[src/rtl/fetch_sequencer_if.sv]
// Handshake bundle between fetch_sequencer, instruction memory and the execute datapath.
interface fetch_sequencer_if;
  logic        imem_req;
  logic        imem_ack;
  logic [31:0] imem_rdata;
  logic [31:0] instr;
  logic        instr_valid;
  logic        stall;
  logic        branch_taken;
  logic [2:0]  pc_control;
  logic        pc_we;
  logic [31:0] retired;
  logic        fetch_error;

  modport master (
    output imem_req, instr, instr_valid, pc_control, pc_we, retired, fetch_error,
    input  imem_ack, imem_rdata, stall, branch_taken
  );

  modport slave (
    input  imem_req, instr, instr_valid, pc_control, pc_we, retired, fetch_error,
    output imem_ack, imem_rdata, stall, branch_taken
  );
endinterface

[src/rtl/fetch_sequencer.sv]
// Multicycle fetch/execute/PC-update sequencer with registered (Moore) outputs.
// Define FETCH_TIMEOUT_EN to build the imem timeout counter and sticky ERROR state.
module fetch_sequencer #(
  parameter int unsigned IMEM_TIMEOUT = 255
) (
  input logic               clk,
  input logic               rst,
  fetch_sequencer_if.master bus
);

  if (IMEM_TIMEOUT < 1 || IMEM_TIMEOUT > 65535) begin : g_bad_timeout
    $error("IMEM_TIMEOUT out of range 1..65535");
  end

`ifdef FETCH_TIMEOUT_EN
  typedef enum logic [2:0] {IDLE, FETCH, EXEC, UPDATE, ERROR} state_t;
  // Count of ack-less FETCH cycles already seen; the limit hits on the cycle that would make it IMEM_TIMEOUT.
  localparam logic [15:0] TO_LAST = 16'(IMEM_TIMEOUT - 1);
  logic [15:0] cnt_q;
`else
  typedef enum logic [2:0] {IDLE, FETCH, EXEC, UPDATE} state_t;
`endif

  state_t      state_q;
  logic        imem_req_q;
  logic [31:0] instr_q;
  logic        instr_valid_q;
  logic [2:0]  pc_control_q;
  logic        pc_we_q;
  logic [31:0] retired_q;
  logic        fetch_error_q;

  function automatic logic [2:0] next_pc_class(input logic [31:0] ir, input logic bt);
    logic [2:0] cls;
    cls = 3'b000;
    unique case (ir[31:26])
      6'b000010, 6'b000011: cls = 3'b001;
      6'b000000:            if (ir[5:0] == 6'b001000 || ir[5:0] == 6'b001001) cls = 3'b010;
      6'b000100, 6'b000101: if (bt) cls = 3'b011;
      default:              cls = 3'b000;
    endcase
    return cls;
  endfunction

  always_ff @(posedge clk or posedge rst) begin
    if (rst) begin
      state_q       <= IDLE;
      imem_req_q    <= 1'b0;
      instr_q       <= '0;
      instr_valid_q <= 1'b0;
      pc_control_q  <= 3'b000;
      pc_we_q       <= 1'b0;
      retired_q     <= '0;
      fetch_error_q <= 1'b0;
`ifdef FETCH_TIMEOUT_EN
      cnt_q         <= '0;
`endif
    end else begin
      // UPDATE strobes are single-cycle by construction.
      pc_we_q      <= 1'b0;
      pc_control_q <= 3'b000;
      unique case (state_q)
        IDLE: begin
          state_q    <= FETCH;
          imem_req_q <= 1'b1;
`ifdef FETCH_TIMEOUT_EN
          cnt_q      <= '0;
`endif
        end
        FETCH: begin
          if (bus.imem_ack) begin
            state_q       <= EXEC;
            instr_q       <= bus.imem_rdata;
            imem_req_q    <= 1'b0;
            instr_valid_q <= 1'b1;
          end
`ifdef FETCH_TIMEOUT_EN
          else if (cnt_q == TO_LAST) begin
            state_q       <= ERROR;
            imem_req_q    <= 1'b0;
            fetch_error_q <= 1'b1;
          end else begin
            cnt_q <= cnt_q + 16'd1;
          end
`endif
        end
        EXEC: begin
          if (!bus.stall) begin
            state_q       <= UPDATE;
            instr_valid_q <= 1'b0;
            pc_we_q       <= 1'b1;
            pc_control_q  <= next_pc_class(instr_q, bus.branch_taken);
            retired_q     <= retired_q + 32'd1;
          end
        end
        UPDATE: begin
          state_q    <= FETCH;
          imem_req_q <= 1'b1;
`ifdef FETCH_TIMEOUT_EN
          cnt_q      <= '0;
`endif
        end
`ifdef FETCH_TIMEOUT_EN
        ERROR: state_q <= ERROR;
`endif
        default: state_q <= IDLE;
      endcase
    end
  end

  assign bus.imem_req    = imem_req_q;
  assign bus.instr       = instr_q;
  assign bus.instr_valid = instr_valid_q;
  assign bus.pc_control  = pc_control_q;
  assign bus.pc_we       = pc_we_q;
  assign bus.retired     = retired_q;
  assign bus.fetch_error = fetch_error_q;

endmodule

[src/flat_wrapper.sv]
// flat-port wrapper written by rule: the top's interface ports become plain ports
module fetch_sequencer_flat 
#(
  parameter int unsigned IMEM_TIMEOUT = 255
)
  (clk, rst, bus_imem_req, bus_instr, bus_instr_valid, bus_pc_control, bus_pc_we, bus_retired, bus_fetch_error, bus_imem_ack, bus_imem_rdata, bus_stall, bus_branch_taken);
  fetch_sequencer_if bus_i ();
  input logic clk;
  input logic rst;
  output wire logic [$bits(bus_i.imem_req)-1:0] bus_imem_req;
  output wire logic [$bits(bus_i.instr)-1:0] bus_instr;
  output wire logic [$bits(bus_i.instr_valid)-1:0] bus_instr_valid;
  output wire logic [$bits(bus_i.pc_control)-1:0] bus_pc_control;
  output wire logic [$bits(bus_i.pc_we)-1:0] bus_pc_we;
  output wire logic [$bits(bus_i.retired)-1:0] bus_retired;
  output wire logic [$bits(bus_i.fetch_error)-1:0] bus_fetch_error;
  input wire logic [$bits(bus_i.imem_ack)-1:0] bus_imem_ack;
  input wire logic [$bits(bus_i.imem_rdata)-1:0] bus_imem_rdata;
  input wire logic [$bits(bus_i.stall)-1:0] bus_stall;
  input wire logic [$bits(bus_i.branch_taken)-1:0] bus_branch_taken;
  assign bus_imem_req = bus_i.imem_req;
  assign bus_instr = bus_i.instr;
  assign bus_instr_valid = bus_i.instr_valid;
  assign bus_pc_control = bus_i.pc_control;
  assign bus_pc_we = bus_i.pc_we;
  assign bus_retired = bus_i.retired;
  assign bus_fetch_error = bus_i.fetch_error;
  assign bus_i.imem_ack = bus_imem_ack;
  assign bus_i.imem_rdata = bus_imem_rdata;
  assign bus_i.stall = bus_stall;
  assign bus_i.branch_taken = bus_branch_taken;
  fetch_sequencer #(.IMEM_TIMEOUT(IMEM_TIMEOUT)) u_core (.clk(clk), .rst(rst), .bus(bus_i));
endmodule
[config.mk]
export PLATFORM = asap7
export DESIGN_NAME = fetch_sequencer_flat
export DESIGN_NICKNAME = d
export VERILOG_FILES = /design/src/rtl/fetch_sequencer_if.sv /design/src/rtl/fetch_sequencer.sv /design/src/flat_wrapper.sv
export SDC_FILE = /design/constraint.sdc
export NUM_CORES = 1
export LEC_CHECK = 0
export ABC_AREA = 1
export BUFFER_PORTS_ARGS = -buffer_cell BUFx2_ASAP7_75t_R
export CORE_MARGIN = 0.75
export CORE_UTILIZATION = 55
export CORNER = TC
export DETAILED_ROUTE_END_ITERATION = 10
export GPL_TIMING_DRIVEN = 0
export PLACE_DENSITY_LB_ADDON = 0.2
export SYNTH_ARGS = -nofsm -noshare
export SYNTH_HDL_FRONTEND = slang
export SYNTH_SLANG_ARGS = --single-unit
[constraint.sdc]
# times in ps, capacitances in fF
create_clock -name clk -period 320 [get_ports clk]
set_clock_uncertainty 15 [all_clocks]
set_input_delay 80 -clock clk [delete_from_list [all_inputs] [get_ports clk]]
set_output_delay 80 -clock clk [all_outputs]
set_load 3 [all_outputs]
=== After elaboration in Yosys (flattened, before gate mapping) ===
Cells that the tools add are included.

* Register bits: 73
* Input bits: 37
* Output and inout port bits: 71
* Word-level logic and storage cells: 48

* Muxes and demuxes: 15
* Reduce and logical (&&, ||, !) cells: 13
* Equality and inequality tests: 11
* Bitwise logic cells: 1
* Add/subtract/negate cells: 1

{| class="wikitable"
|+ Operator list
! cell !! count
|-
| $add A32 B1 Y32 const B || 1
|-
| $pmux W3 S3 || 2
|-
| $eq A6 B2 Y1 const B || 2
|-
| $eq A6 B3 Y1 const B || 2
|-
| $eq A6 B4 Y1 const B || 2
|-
| $mux W3 || 4
|-
| $reduce_and A2 Y1 || 4
|-
| $eq A3 B2 Y1 const B || 2
|-
| $logic_not A6 Y1 || 1
|-
| $reduce_or A2 Y1 || 3
|-
| $mux W1 || 5
|-
| $mux W2 || 2
|-
| $ne A2 B2 Y1 const B || 2
|-
| $pmux W1 S2 || 2
|-
| $reduce_bool A2 Y1 || 2
|-
| $eq A3 B1 Y1 const B || 1
|-
| $logic_not A3 Y1 || 1
|-
| $reduce_and A3 Y1 || 1
|-
| $logic_or A1 B1 Y1 || 1
|-
| $not A1 Y1 || 1
|}

=== Longest topological paths before layout ===
Gate-level depths: netlist of run 1.

* Depth after elaboration: 6
* Gate-level depth with buffers: 8
* Depth with buffers taken out: 8

=== Worst setup path before layout of run 1 ===
Ideal clock, no wire load.

* Path type: reg-to-reg
* Start point: register u_core.state_q[0]
* End point: register u_core.retired_q[26], in the netlist u_core.bus.retired[26]
* Stages on the path, launching flop included: 8
* Data arrival time: 231.6 ps
* Path buffers: 0
* Library setup time: 23.3 ps
* Slack: 50.1 ps
* Clock period less this slack: 269.9 ps
* Data required time: 281.7 ps
* Path through: DFFASRHQNx1 INVx2 NOR3x2 INVx4 NOR2x1 NAND3x1 NOR3x1 NOR2x1

* Cells in the longest elaborated chain, start to end: 2

{| class="wikitable"
|+ Ends and longest elaborated chain
! item !! line !! RTL
|-
| from (decl) || fetch_sequencer.sv:24 || <nowiki>state_t state_q;</nowiki>
|-
| from (signal assigned) || fetch_sequencer.sv:47 || <nowiki>state_q <= IDLE;</nowiki>
|-
| from (signal assigned) || fetch_sequencer.sv:64 || <nowiki>state_q <= FETCH;</nowiki>
|-
| from (signal assigned) || fetch_sequencer.sv:72 || <nowiki>state_q <= EXEC;</nowiki>
|-
| $eq A3 B2 Y1 || fetch_sequencer.sv:62 || <nowiki>unique case (state_q)</nowiki>
|-
| $reduce_and A2 Y1 (no source line) || - ||
|-
| to (signal assigned) || fetch_sequencer.sv:93 || <nowiki>retired_q <= retired_q + 32'd1;</nowiki>
|-
| to (decl) || fetch_sequencer.sv:30 || <nowiki>logic [31:0] retired_q;</nowiki>
|}

Every way passes these cells.
A chain may end at the register's enable or synchronous reset.

=== Worst setup path in the final report of run 1 ===
* Start point: register u_core.state_q[0]
* End point: register u_core.retired_q[31], in the netlist u_core.bus.retired[31]

Same word-level chain as after synthesis.

==> flow_summary_export.csv, run 1 <==
group,metric,value,unit
run_status,outcome,"complete, no violations",
timing,max-slew-margin-rel,0.708,
cts,post_cts.resized_instances,0,
global_routing,grt_pass1_vias,3845,
routing,dr_total_vias,3804,
routing,remaining_drc_errors,0,
timing,timing.final.crit_share,0.946,
logic_synthesis,post-synth-top-area-fraction,0.484,
power_and_ir_drop,p_total,1060,uW
power_and_ir_drop,total_leakage_power,0.0497,uW
timing,grt_setup_unrepaired,"false",
worst_setup_path,critical_path.endpoint_type,"register",
timing,final_period_minus_worst_setup_slack,303,ps
cts,clk_transition_reported_paths,37,ps
power_and_ir_drop,power.ir.vdd_worst,0.00752,V
routing,drt-total-wl,1.00,mm
routing,number_of_iterations_in_the_first_detailed_routing_pass,2,
worst_setup_path,worst-endpoint-arrival,334,ps
logic_synthesis,synth_top_area_cell,"DFFASRHQNx1",
worst_setup_path,timing.rr.end,"u_core.bus.retired[31]",
cells_and_area,postLayoutCellArea,70.4,sq um
worst_hold_path,min-delay-start,"bus_imem_rdata[26]",
timing,worst_slew_pin_slew,93.4,ps
worst_setup_path,critical_path_required,351,ps
die,floorplan.die_area,134,sq um
placement,place_hpwl,800,um
routing,avgViaCountPerCell,5.71,
cells_and_area,final_common_cell,"BUFx2",
power_and_ir_drop,power_frac_comb,0.465,
power_and_ir_drop,power_frac_clock,0.133,
cells_and_area,fill_cells,545,
worst_setup_path,worstRegToRegCells,6,
power_and_ir_drop,power_report.internal_total,613,uW
timing,finalHoldViolCount,0,
global_routing,grt_overflow,0,
timing,max_slew_violation_count,0,
worst_setup_path,worstPathMaxFanout,9,
cts,cts.htree.levels,3,
cells_and_area,syn2layout_area_growth,26.6,%
worst_hold_path,hold_class,"in -> reg",
die,die_h,11.6,um
global_routing,gr-usage-all-layers,0.0952,
die,floorplan.initialDensity,0.554,
job,cap_violations,0,
worst_setup_path,setup.worst_path.class,"reg -> reg",
routing,dr.first_iter.drc_count,31,
cells_and_area,share_of_final_layout_standard_cells_stronger_than_drive_strength_1,0.296,
global_routing,grt_pass1_wl,1.68,mm
power_and_ir_drop,swShare,0.420,
logic_synthesis,synth.yosys.seq_area_share,0.484,
global_routing,grt_start_max_net_pins,33,
cts,clock_buffers_created_by_tritoncts,9,
placement,detailed_place.area,69.2,sq um
routing,wl_per_cell,1.51,um
power_and_ir_drop,switchingPower,445,uW
cells_and_area,design.final.nets,625,
cts,max-clock-path-buffers,2,
logic_synthesis,postSynthRegisterBits,71,
cts,tritoncts_num_sinks,71,
cts,post_cts.repair.setup_buffers,0,
worst_hold_path,timing.hold.worst_endpoint,"u_core.bus.instr[26]",
logic_synthesis,yosysWarnings,1,
cts,cts_tree,"built",
logic_synthesis,syn-instance-count,399,
logic_synthesis,netlist_area,55.6,sq um
power_and_ir_drop,power.share.sequential,0.402,
cts,clock_tree.root_cell,"BUFx2",
cells_and_area,insertedDiodeCount,0,
routing,drt.antenna.violating_nets,0,
die,core.rowCount,37,
die,design.core.area,100,sq um
logic_synthesis,yosys.cell_types.count,29,
logic_synthesis,post_synth_main_area_contributors,"DFFASRHQNx1, NOR2x1, INVx1",
logic_synthesis,syn_area_per_cell,0.139,sq um
placement,io_buffer_count,105,
cells_and_area,layout_common_cells,"BUFx2, INVx1, NOR2x1",
timing,setup_viol,0,
worst_setup_path,rr_startpoint,"u_core.state_q[0]",
worst_hold_path,min_path_cells,2,
worst_setup_path,r2r_setup_slack,17,ps
cells_and_area,finish.utilization,0.702,
die,die_width,11.6,um
power_and_ir_drop,areal_power_density_over_the_cells,15000,nW/um^2
die,io_pins,108,
cts,hold_buffers,0,
timing,max_freq,3300,MHz
cts,clk_latency,65,ps
placement,place_congestion,0.524,
worst_setup_path,worstSetupStartpointType,"register",
## how the worst max path moves through the flow
| stage | slack (ps) | endpoint | from | depth (start not counted) |
|---|---|---|---|---|
| 3_3_place_gp | -24 | u_core.bus.instr[23] | rst | 2 |
| 6_report | 17 | u_core.bus.retired[31] | u_core.state_q[0] | 6 |
| 2_1_floorplan | 42 | u_core.bus.imem_req | rst | 1 |
| 3_5_place_dp | 14 | u_core.bus.retired[26] | bus_stall | 7 |
| 5_1_grt | 5 | u_core.bus.retired[31] | u_core.state_q[0] | 6 |
| 4_1_cts | 20 | bus_retired[25] | u_core.bus.retired[25] | 2 |
## per-stage QoR
step	hold WS (ps)	worst slack (ps)	TNS (ps)	instances
2_1_floorplan	58.2	41.7	0	470
3_3_place_gp	53.7	-24.4	-1527	649
3_5_place_dp	55.2	14.1	0	651
4_1_cts	12.1	19.8	0	666
5_1_grt	8.02	5.01	0	666
6_report	13.9	17.4	0	666
## worst max-delay path, cell delays in order (launching register included)
cell and delay [ps]:
DFFASRHQNx1 74, INVx2 23, NOR3x2 36, NAND3x2 42, NOR2x2 38, NAND3x1 24, XOR2x2 26
## layer usage
metal / routed length (um) / global-route usage / part of all wire
M7: 0 / 0 / 0
M6: 0 / 0 / 0
M4: 102 / 0.0393 / 0.10
M3: 459 / 0.179 / 0.46
M2: 375 / 0.214 / 0.37
M5: 65 / 0.0414 / 0.065
## cell type report
class	count	area, sq um	share of cell area
plain buffers	10	0.802	0.0114
well taps	74	2.16	0.0306
clock inverters	3	0.219	0.00311
inverters	90	4.01	0.0569
flip-flops and latches	71	26.9	0.382
multi-input cells	226	23.8	0.338
clock buffers	12	1.01	0.0143
repair buffers	107	8.30	0.118
tie cells	73	3.19	0.0454
## sequential cells by signal, summed over array words and instances (netlist names)
| name | flops |
|---|---|
| u_core.bus.instr | 32 |
| u_core.bus.retired | 32 |
| u_core.bus.pc_control | 2 |
| u_core.state_q | 2 |
| u_core.bus.imem_req | 1 |
| u_core.bus.instr_valid | 1 |
| u_core.bus.pc_we | 1 |
## power groups by stage
stage               Combinational (uW)  Clock (uW)  Sequential (uW)
floorplan                          371           0              425
global placement                   485           0              432
detailed placement                 493           0              434
CTS                                495         143              426
global route                       516         150              430
finish                             492         141              425
## Yosys cell counts (all sizes together)
cell type,instances
INV,90
NOR2,79
DFFASRHQN,71
AO21,34
NAND2,33
XOR2,22
NAND3,13
BUF,10
NOR3,9
AND2,8
OA21,5
AND3,4
AOI21,4
OAI21,4
OR3,4
AND5,2
AND4,1
AO22,1
AOI22,1
OA211,1
OR2,1
TIEHI,1
TIELO,1
## logic make-up after synthesis
logic type	Yosys count	share of synthesized area
xor gates and xnor gates	22	0.0635
other	2	0.00157
DFF	71	0.484
AOI/OAI and AO/OA	50	0.0865
buffers and inverters	100	0.0863
and+or+nand+nor	154	0.278
Power figures use the tool's default switching activity.
==> run 2, diff against run 1 <==
--- a/config.mk
+++ b/config.mk
@@ -8,7 +8,7 @@
 export ABC_AREA = 1
 export BUFFER_PORTS_ARGS = -buffer_cell BUFx2_ASAP7_75t_R
 export CORE_MARGIN = 0.75
-export CORE_UTILIZATION = 55
+export CORE_UTILIZATION = 59
 export CORNER = TC
 export DETAILED_ROUTE_END_ITERATION = 10
 export GPL_TIMING_DRIVEN = 0
==> constraint.sdc (replaced) <==
# times in ps, capacitances in fF
create_clock -name clk -period 370 [get_ports clk]
set_clock_uncertainty 15 [all_clocks]
set_input_delay 92.5 -clock clk [delete_from_list [all_inputs] [get_ports clk]]
set_output_delay 92.5 -clock clk [all_outputs]
set_load 3 [all_outputs]
==> run 2 against run 1 <==
  * Clock power down 13%
  * Sequential power fell by 13%
  * Combinational power decreased by 13%
  * Global-route usage is 0.67 points higher
  * Die area down 5.9%
  * First-iteration DRC count rose by 140%
  * Sequential cell count is the same
  * Largest cell class unchanged
  * Clock-buffer cell count down 2
  * Critical path type is now reg -> out
  * Worst hold slack better by 9.9 ps
==> flow_summary_export.csv, run 2 (synthesized netlist as in run 1, its figures left out) <==
group,metric,value,unit
run_status,outcome,"complete, no violations",
cts,post_cts.repair.setup_buffers,0,
timing,final_period_minus_worst_setup_slack,313,ps
job,cap_violations,0,
cells_and_area,postLayoutCellArea,70.3,sq um
cts,cts_tree,"built",
routing,wl_per_cell,1.54,um
global_routing,grt_pass1_vias,3750,
worst_setup_path,critPathSlowestCell,"DFFASRHQNx1",
cts,tritoncts_num_sinks,71,
global_routing,grt_start_max_net_pins,34,
worst_hold_path,timing.hold.worst_endpoint,"u_core.bus.instr[16]",
timing,max_freq,3200,MHz
worst_setup_path,critical_path.endpoint_type,"output port",
die,die_width,11.2,um
cells_and_area,syn2layout_area_growth,26.4,%
die,io_pins,108,
timing,finalHoldViolCount,0,
cts,clock_tree.root_cell,"BUFx2",
worst_setup_path,worstRegToRegCells,7,
cells_and_area,layoutNonFillerInstCount,663,
timing,setup_viol,0,
routing,remaining_drc_errors,0,
cells_and_area,share_of_final_layout_standard_cells_stronger_than_drive_strength_1,0.297,
power_and_ir_drop,total_leakage_power,0.0497,uW
die,floorplan.initialDensity,0.609,
power_and_ir_drop,power_report.internal_total,521,uW
cts,clock_buffers_created_by_tritoncts,9,
power_and_ir_drop,power_frac_comb,0.466,
die,die_h,11.2,um
worst_setup_path,worstPathMaxFanout,3,
worst_setup_path,critical_path_required,263,ps
cells_and_area,fill_cells,473,
timing,max-slew-margin-rel,0.677,
placement,io_buffer_count,105,
timing,max_slew_violation_count,0,
power_and_ir_drop,power_frac_clock,0.134,
worst_hold_path,min_path_cells,2,
worst_setup_path,worst-endpoint-arrival,205,ps
worst_setup_path,r2r_setup_slack,64,ps
cells_and_area,register_area,26.9,sq um
die,floorplan.die_area,126,sq um
placement,placedCellCount,647,
routing,drt-total-wl,1.02,mm
routing,drt.antenna.violating_nets,0,
cts,max-clock-path-buffers,2,
routing,avgViaCountPerCell,5.82,
cells_and_area,multi_input_comb_area,23.8,sq um
cts,hold_buffers,0,
placement,place_congestion,0.525,
die,core.rowCount,35,
worst_setup_path,rr_startpoint,"u_core.state_q[0]",
placement,place_hpwl,827,um
timing,setup_tns,0,ps
worst_hold_path,hold_class,"in -> reg",
die,design.core.area,91.3,sq um
placement,pre_cts_ws,50.0,ps
cells_and_area,layout_common_cells,"BUFx2, INVx1, NOR2x1",
worst_hold_path,min-delay-start,"bus_imem_rdata[16]",
worst_setup_path,critical_path.max_stage_delay,79,ps
power_and_ir_drop,power.share.sequential,0.400,
cts,clk_transition_reported_paths,41,ps
global_routing,grt_pass1_wl,1.66,mm
timing,timing.final.crit_share,0.845,
cells_and_area,finish.utilization,0.770,
cts,cts.htree.levels,3,
power_and_ir_drop,switchingPower,397,uW
worst_setup_path,timing.rr.end,"u_core.bus.retired[26]",
cts,post_cts.resized_instances,0,
routing,dr.first_iter.drc_count,74,
global_routing,gr-usage-all-layers,0.102,
timing,timing.final.ws_setup,57.3,ps
worst_setup_path,timing.critical_path.cells,"INVx1 > BUFx2",
cts,clk_latency,65,ps
power_and_ir_drop,power.ir.vdd_worst,0.00546,V
power_and_ir_drop,swShare,0.433,
timing,worst_slew_pin_slew,103,ps
timing,grt_setup_unrepaired,"false",
worst_setup_path,setup.worst_path.class,"reg -> out",
cells_and_area,insertedDiodeCount,0,
cells_and_area,final_common_cell,"BUFx2",
cells_and_area,design.final.nets,625,
global_routing,grt_overflow,0,
routing,number_of_iterations_in_the_first_detailed_routing_pass,3,
power_and_ir_drop,areal_power_density_over_the_cells,13100,nW/um^2
placement,detailed_place.area,69.0,sq um
worst_setup_path,worstSetupStartpointType,"register",
worst_setup_path,worst_path_dominant_cell_family,"flip-flops",
routing,dr_total_vias,3858,
worst_setup_path,worst_path_buf_inv,2,
-- run 2: cell count changes in the layout (fill, tap and decap cells not counted), sizes merged --
cell	previous run	this run
INV	93	96
BUF	129	127
-- run 2: worst max-delay path by stage --
stage,start,end,slack (ps),cells after the start
CTS,u_core.bus.retired[25],bus_retired[25],56,2
finish,u_core.bus.retired[25],bus_retired[25],57,2
global placement,rst,u_core.bus.instr[23],17,2
detailed placement,bus_stall,u_core.bus.retired[26],50,7
floorplan,rst,u_core.bus.imem_req,79,1
global route,u_core.bus.retired[25],bus_retired[25],47,2
-- run 2: routing by layer --
layer  wire length, um  track usage  vias to the layer above  share of wire
M7                   0            0                        -              0
M6                   0            0                        0              0
M5                  64       0.0433                        0          0.063
M4                 117       0.0336                       74           0.11
M3                 476        0.198                      259           0.47
M2                 365        0.230                     2033           0.36
M1                   -            -                     1492              -
-- run 2: layout make-up --
class                           instances  share of cell area
Clock inverter                          6             0.00788
Sequential cell                        71               0.383
Clock buffer                           10              0.0104
Timing Repair Buffer                  107               0.117
Tie cell                               73              0.0454
Multi-Input combinational cell        226               0.339
Buffer                                 10              0.0114
Tap cell                               70              0.0290
Inverter                               90              0.0570
-- run 2: power groups by stage --
stage | registers, uW | clock network [uW] | logic (uW)
2_1_floorplan | 368 | 0 | 321
3_3_place_gp | 374 | 0 | 419
3_5_place_dp | 375 | 0 | 428
4_1_cts | 367 | 124 | 429
5_1_grt | 372 | 131 | 447
6_report | 368 | 123 | 427
-- run 2: per-stage QoR --
stage          total power, uW  hold WS, ps
2_1_floorplan              689         58.2
3_3_place_gp               793         53.7
3_5_place_dp               803         54.0
4_1_cts                    921         23.2
5_1_grt                    950         19.6
6_report                   918         23.8
==> run 3, diff against run 2 <==
--- a/config.mk
+++ b/config.mk
@@ -8,7 +8,7 @@
 export ABC_AREA = 1
 export BUFFER_PORTS_ARGS = -buffer_cell BUFx2_ASAP7_75t_R
 export CORE_MARGIN = 0.75
-export CORE_UTILIZATION = 59
+export CORE_UTILIZATION = 55
 export CORNER = TC
 export DETAILED_ROUTE_END_ITERATION = 10
 export GPL_TIMING_DRIVEN = 0
==> constraint.sdc (replaced) <==
# times in ps, capacitances in fF
create_clock -name clk -period 300 [get_ports clk]
set_clock_uncertainty 15 [all_clocks]
set_input_delay 75 -clock clk [delete_from_list [all_inputs] [get_ports clk]]
set_output_delay 75 -clock clk [all_outputs]
set_load 3 [all_outputs]
==> run 3 against run 2 <==
  * Sequential share of layout area shrank 0.69 points
  * Highest routed layer unchanged
  * Largest power group unchanged
  * Utilization fell by 5.6 points
  * Clock-buffer cell count rose by 2
  * Sequential power rose by 23%
  * Combinational power rose by 26%
==> flow_summary_export.csv, run 3 (synthesized netlist as in run 1, its figures left out) <==
group,metric,value,unit
run_status,outcome,"complete, no violations",
worst_setup_path,setup.worst_path.class,"reg -> out",
cts,max-clock-path-buffers,2,
timing,max_slew_violation_count,0,
routing,drt.antenna.violating_nets,0,
cells_and_area,postLayoutCellArea,71.6,sq um
cells_and_area,syn2layout_area_growth,28.7,%
worst_setup_path,critPathSlowestCell,"DFFASRHQNx1",
cts,cts.htree.levels,3,
power_and_ir_drop,power.ir.vdd_worst,0.00805,V
cells_and_area,design.final.nets,637,
timing,max-slew-margin-rel,0.708,
timing,setup_viol,0,
routing,number_of_iterations_in_the_first_detailed_routing_pass,2,
timing,max_freq,3430,MHz
timing,finalHoldViolCount,0,
die,die_width,11.6,um
worst_setup_path,worstPathMaxFanout,3,
worst_setup_path,worst_path_dominant_cell_family,"flip-flops",
placement,placedCellCount,651,
timing,worst_slew_pin_slew,93.4,ps
global_routing,grt_pass1_vias,3845,
cts,clk_latency,64,ps
placement,io_buffer_count,105,
placement,place_hpwl,800,um
job,cap_violations,0,
worst_hold_path,hold_class,"in -> reg",
cells_and_area,final_common_cell,"BUFx2",
die,die_h,11.6,um
timing,timing.final.crit_share,0.971,
worst_setup_path,critical_path.endpoint_type,"output port",
routing,remaining_drc_errors,0,
worst_setup_path,r2r_setup_slack,16,ps
die,core.rowCount,37,
routing,wl_per_cell,1.52,um
die,design.core.area,100,sq um
placement,place_congestion,0.524,
cells_and_area,layout_common_cells,"BUFx2, INVx1, NOR2x1",
routing,dr.first_iter.drc_count,30,
worst_setup_path,worst_path_buf_inv,2,
placement,pre_cts_ws,-0.944,ps
cells_and_area,share_of_final_layout_standard_cells_stronger_than_drive_strength_1,0.310,
cts,clk_transition_reported_paths,36,ps
cts,tritoncts_num_sinks,71,
die,io_pins,108,
die,floorplan.die_area,134,sq um
timing,final_period_minus_worst_setup_slack,291,ps
cells_and_area,insertedDiodeCount,0,
worst_setup_path,timing.critical_path.cells,"INVx1 > BUFx2",
cts,cts_tree,"built",
worst_setup_path,worst-endpoint-arrival,201,ps
worst_setup_path,worstSetupStartpointType,"register",
cts,clock_buffers_created_by_tritoncts,9,
routing,drt-total-wl,1.03,mm
worst_setup_path,critical_path_required,210,ps
global_routing,grt_pass1_wl,1.68,mm
cells_and_area,layoutNonFillerInstCount,678,
placement,detailed_place.area,69.2,sq um
timing,timing.final.ws_setup,8.74,ps
worst_setup_path,critical_path.max_stage_delay,78,ps
routing,avgViaCountPerCell,5.73,
power_and_ir_drop,total_leakage_power,0.0518,uW
die,floorplan.initialDensity,0.554,
global_routing,grt_overflow,0,
power_and_ir_drop,areal_power_density_over_the_cells,16000,nW/um^2
global_routing,gr-usage-all-layers,0.0952,
global_routing,grt_start_max_net_pins,33,
cts,clock_tree.root_cell,"BUFx2",
routing,dr_total_vias,3882,
-- run 3: changes by cell type in the layout (fill, tap and decap cells not counted), sizes merged --
cell	previous run	this run
INV	96	93
NOR3	9	10
BUF	127	140
-- run 3: report_power, final --
group | switching (uW) | internal [uW] | leakage, uW
Sequential | 79.9 | 374 | 0.0126
Combinational | 306 | 234 | 0.0379
Clock | 95.1 | 54.4 | 0.00129
-- run 3: routing by layer --
| metal | vias to the layer above | share of wire | wire length [um] | track usage |
|---|---|---|---|---|
| M2 | 2057 | 0.36 | 376 | 0.214 |
| M7 | - | 0 | 0 | 0 |
| M1 | 1517 | - | - | - |
| M6 | 0 | 0 | 0 | 0 |
| M5 | 0 | 0.063 | 65 | 0.0414 |
| M4 | 77 | 0.10 | 105 | 0.0393 |
| M3 | 231 | 0.47 | 485 | 0.179 |
-- run 3: final timing paths --
kind	from	endpoint	cells after the start
max	u_core.bus.retired[26]	bus_retired[26]	2
min	bus_imem_rdata[29]	u_core.bus.instr[29]	2
max reg2reg	u_core.bus.retired[8]	u_core.bus.retired[24]	7
min reg2reg	u_core.bus.instr_valid	u_core.bus.instr_valid	2
max in group asynchronous	rst	u_core.bus.retired[6]	3
min in group asynchronous	rst	u_core.bus.retired[21]	2
-- run 3: through the flow --
| stage | util | hold WS, ps | setup TNS, ps | total power (uW) |
|---|---|---|---|---|
| final | 0.713 | 9.41 | 0 | 1140 |
| after global routing | 0.713 | 2.95 | -0.113 | 1180 |
| after CTS | 0.702 | 7.09 | 0 | 1130 |
| after detailed placement | 0.689 | 55.2 | -0.980 | 988 |
| after global placement | 0.683 | 53.7 | -2597 | 979 |
| after floorplan | - | 58.2 | 0 | 849 |
-- run 3: area by class of cell --
class / count / area [sq um]
flip-flops and latches: 71 / 26.9
repair buffers: 118 / 9.26
clock inverters: 3 / 0.219
tie cells: 73 / 3.19
clock buffers: 12 / 1.01
inverters: 90 / 4.01
fillers: 530 / 28.8
well taps: 74 / 2.16
multi-input cells: 227 / 24.0
plain buffers: 10 / 0.802
-- run 3: what timing repair did --
| action | 4_1_cts | 5_1_grt |
|---|---|---|
| gates resized for setup | 0 | 1 |
| hold buffers | 0 | 0 |
| setup buffers | 0 | 11 |
| endpoints found under the setup margin | 0 | 15 |
-- run 3: worst register-to-register path: stages (launching register included) --
cell         delay (ps)
DFFASRHQNx1          72
NOR2x1               37
NAND2x1              41
INVx1                13
AND2x2               24
NAND2x1              17
NOR2x1               15
XOR2x2               33
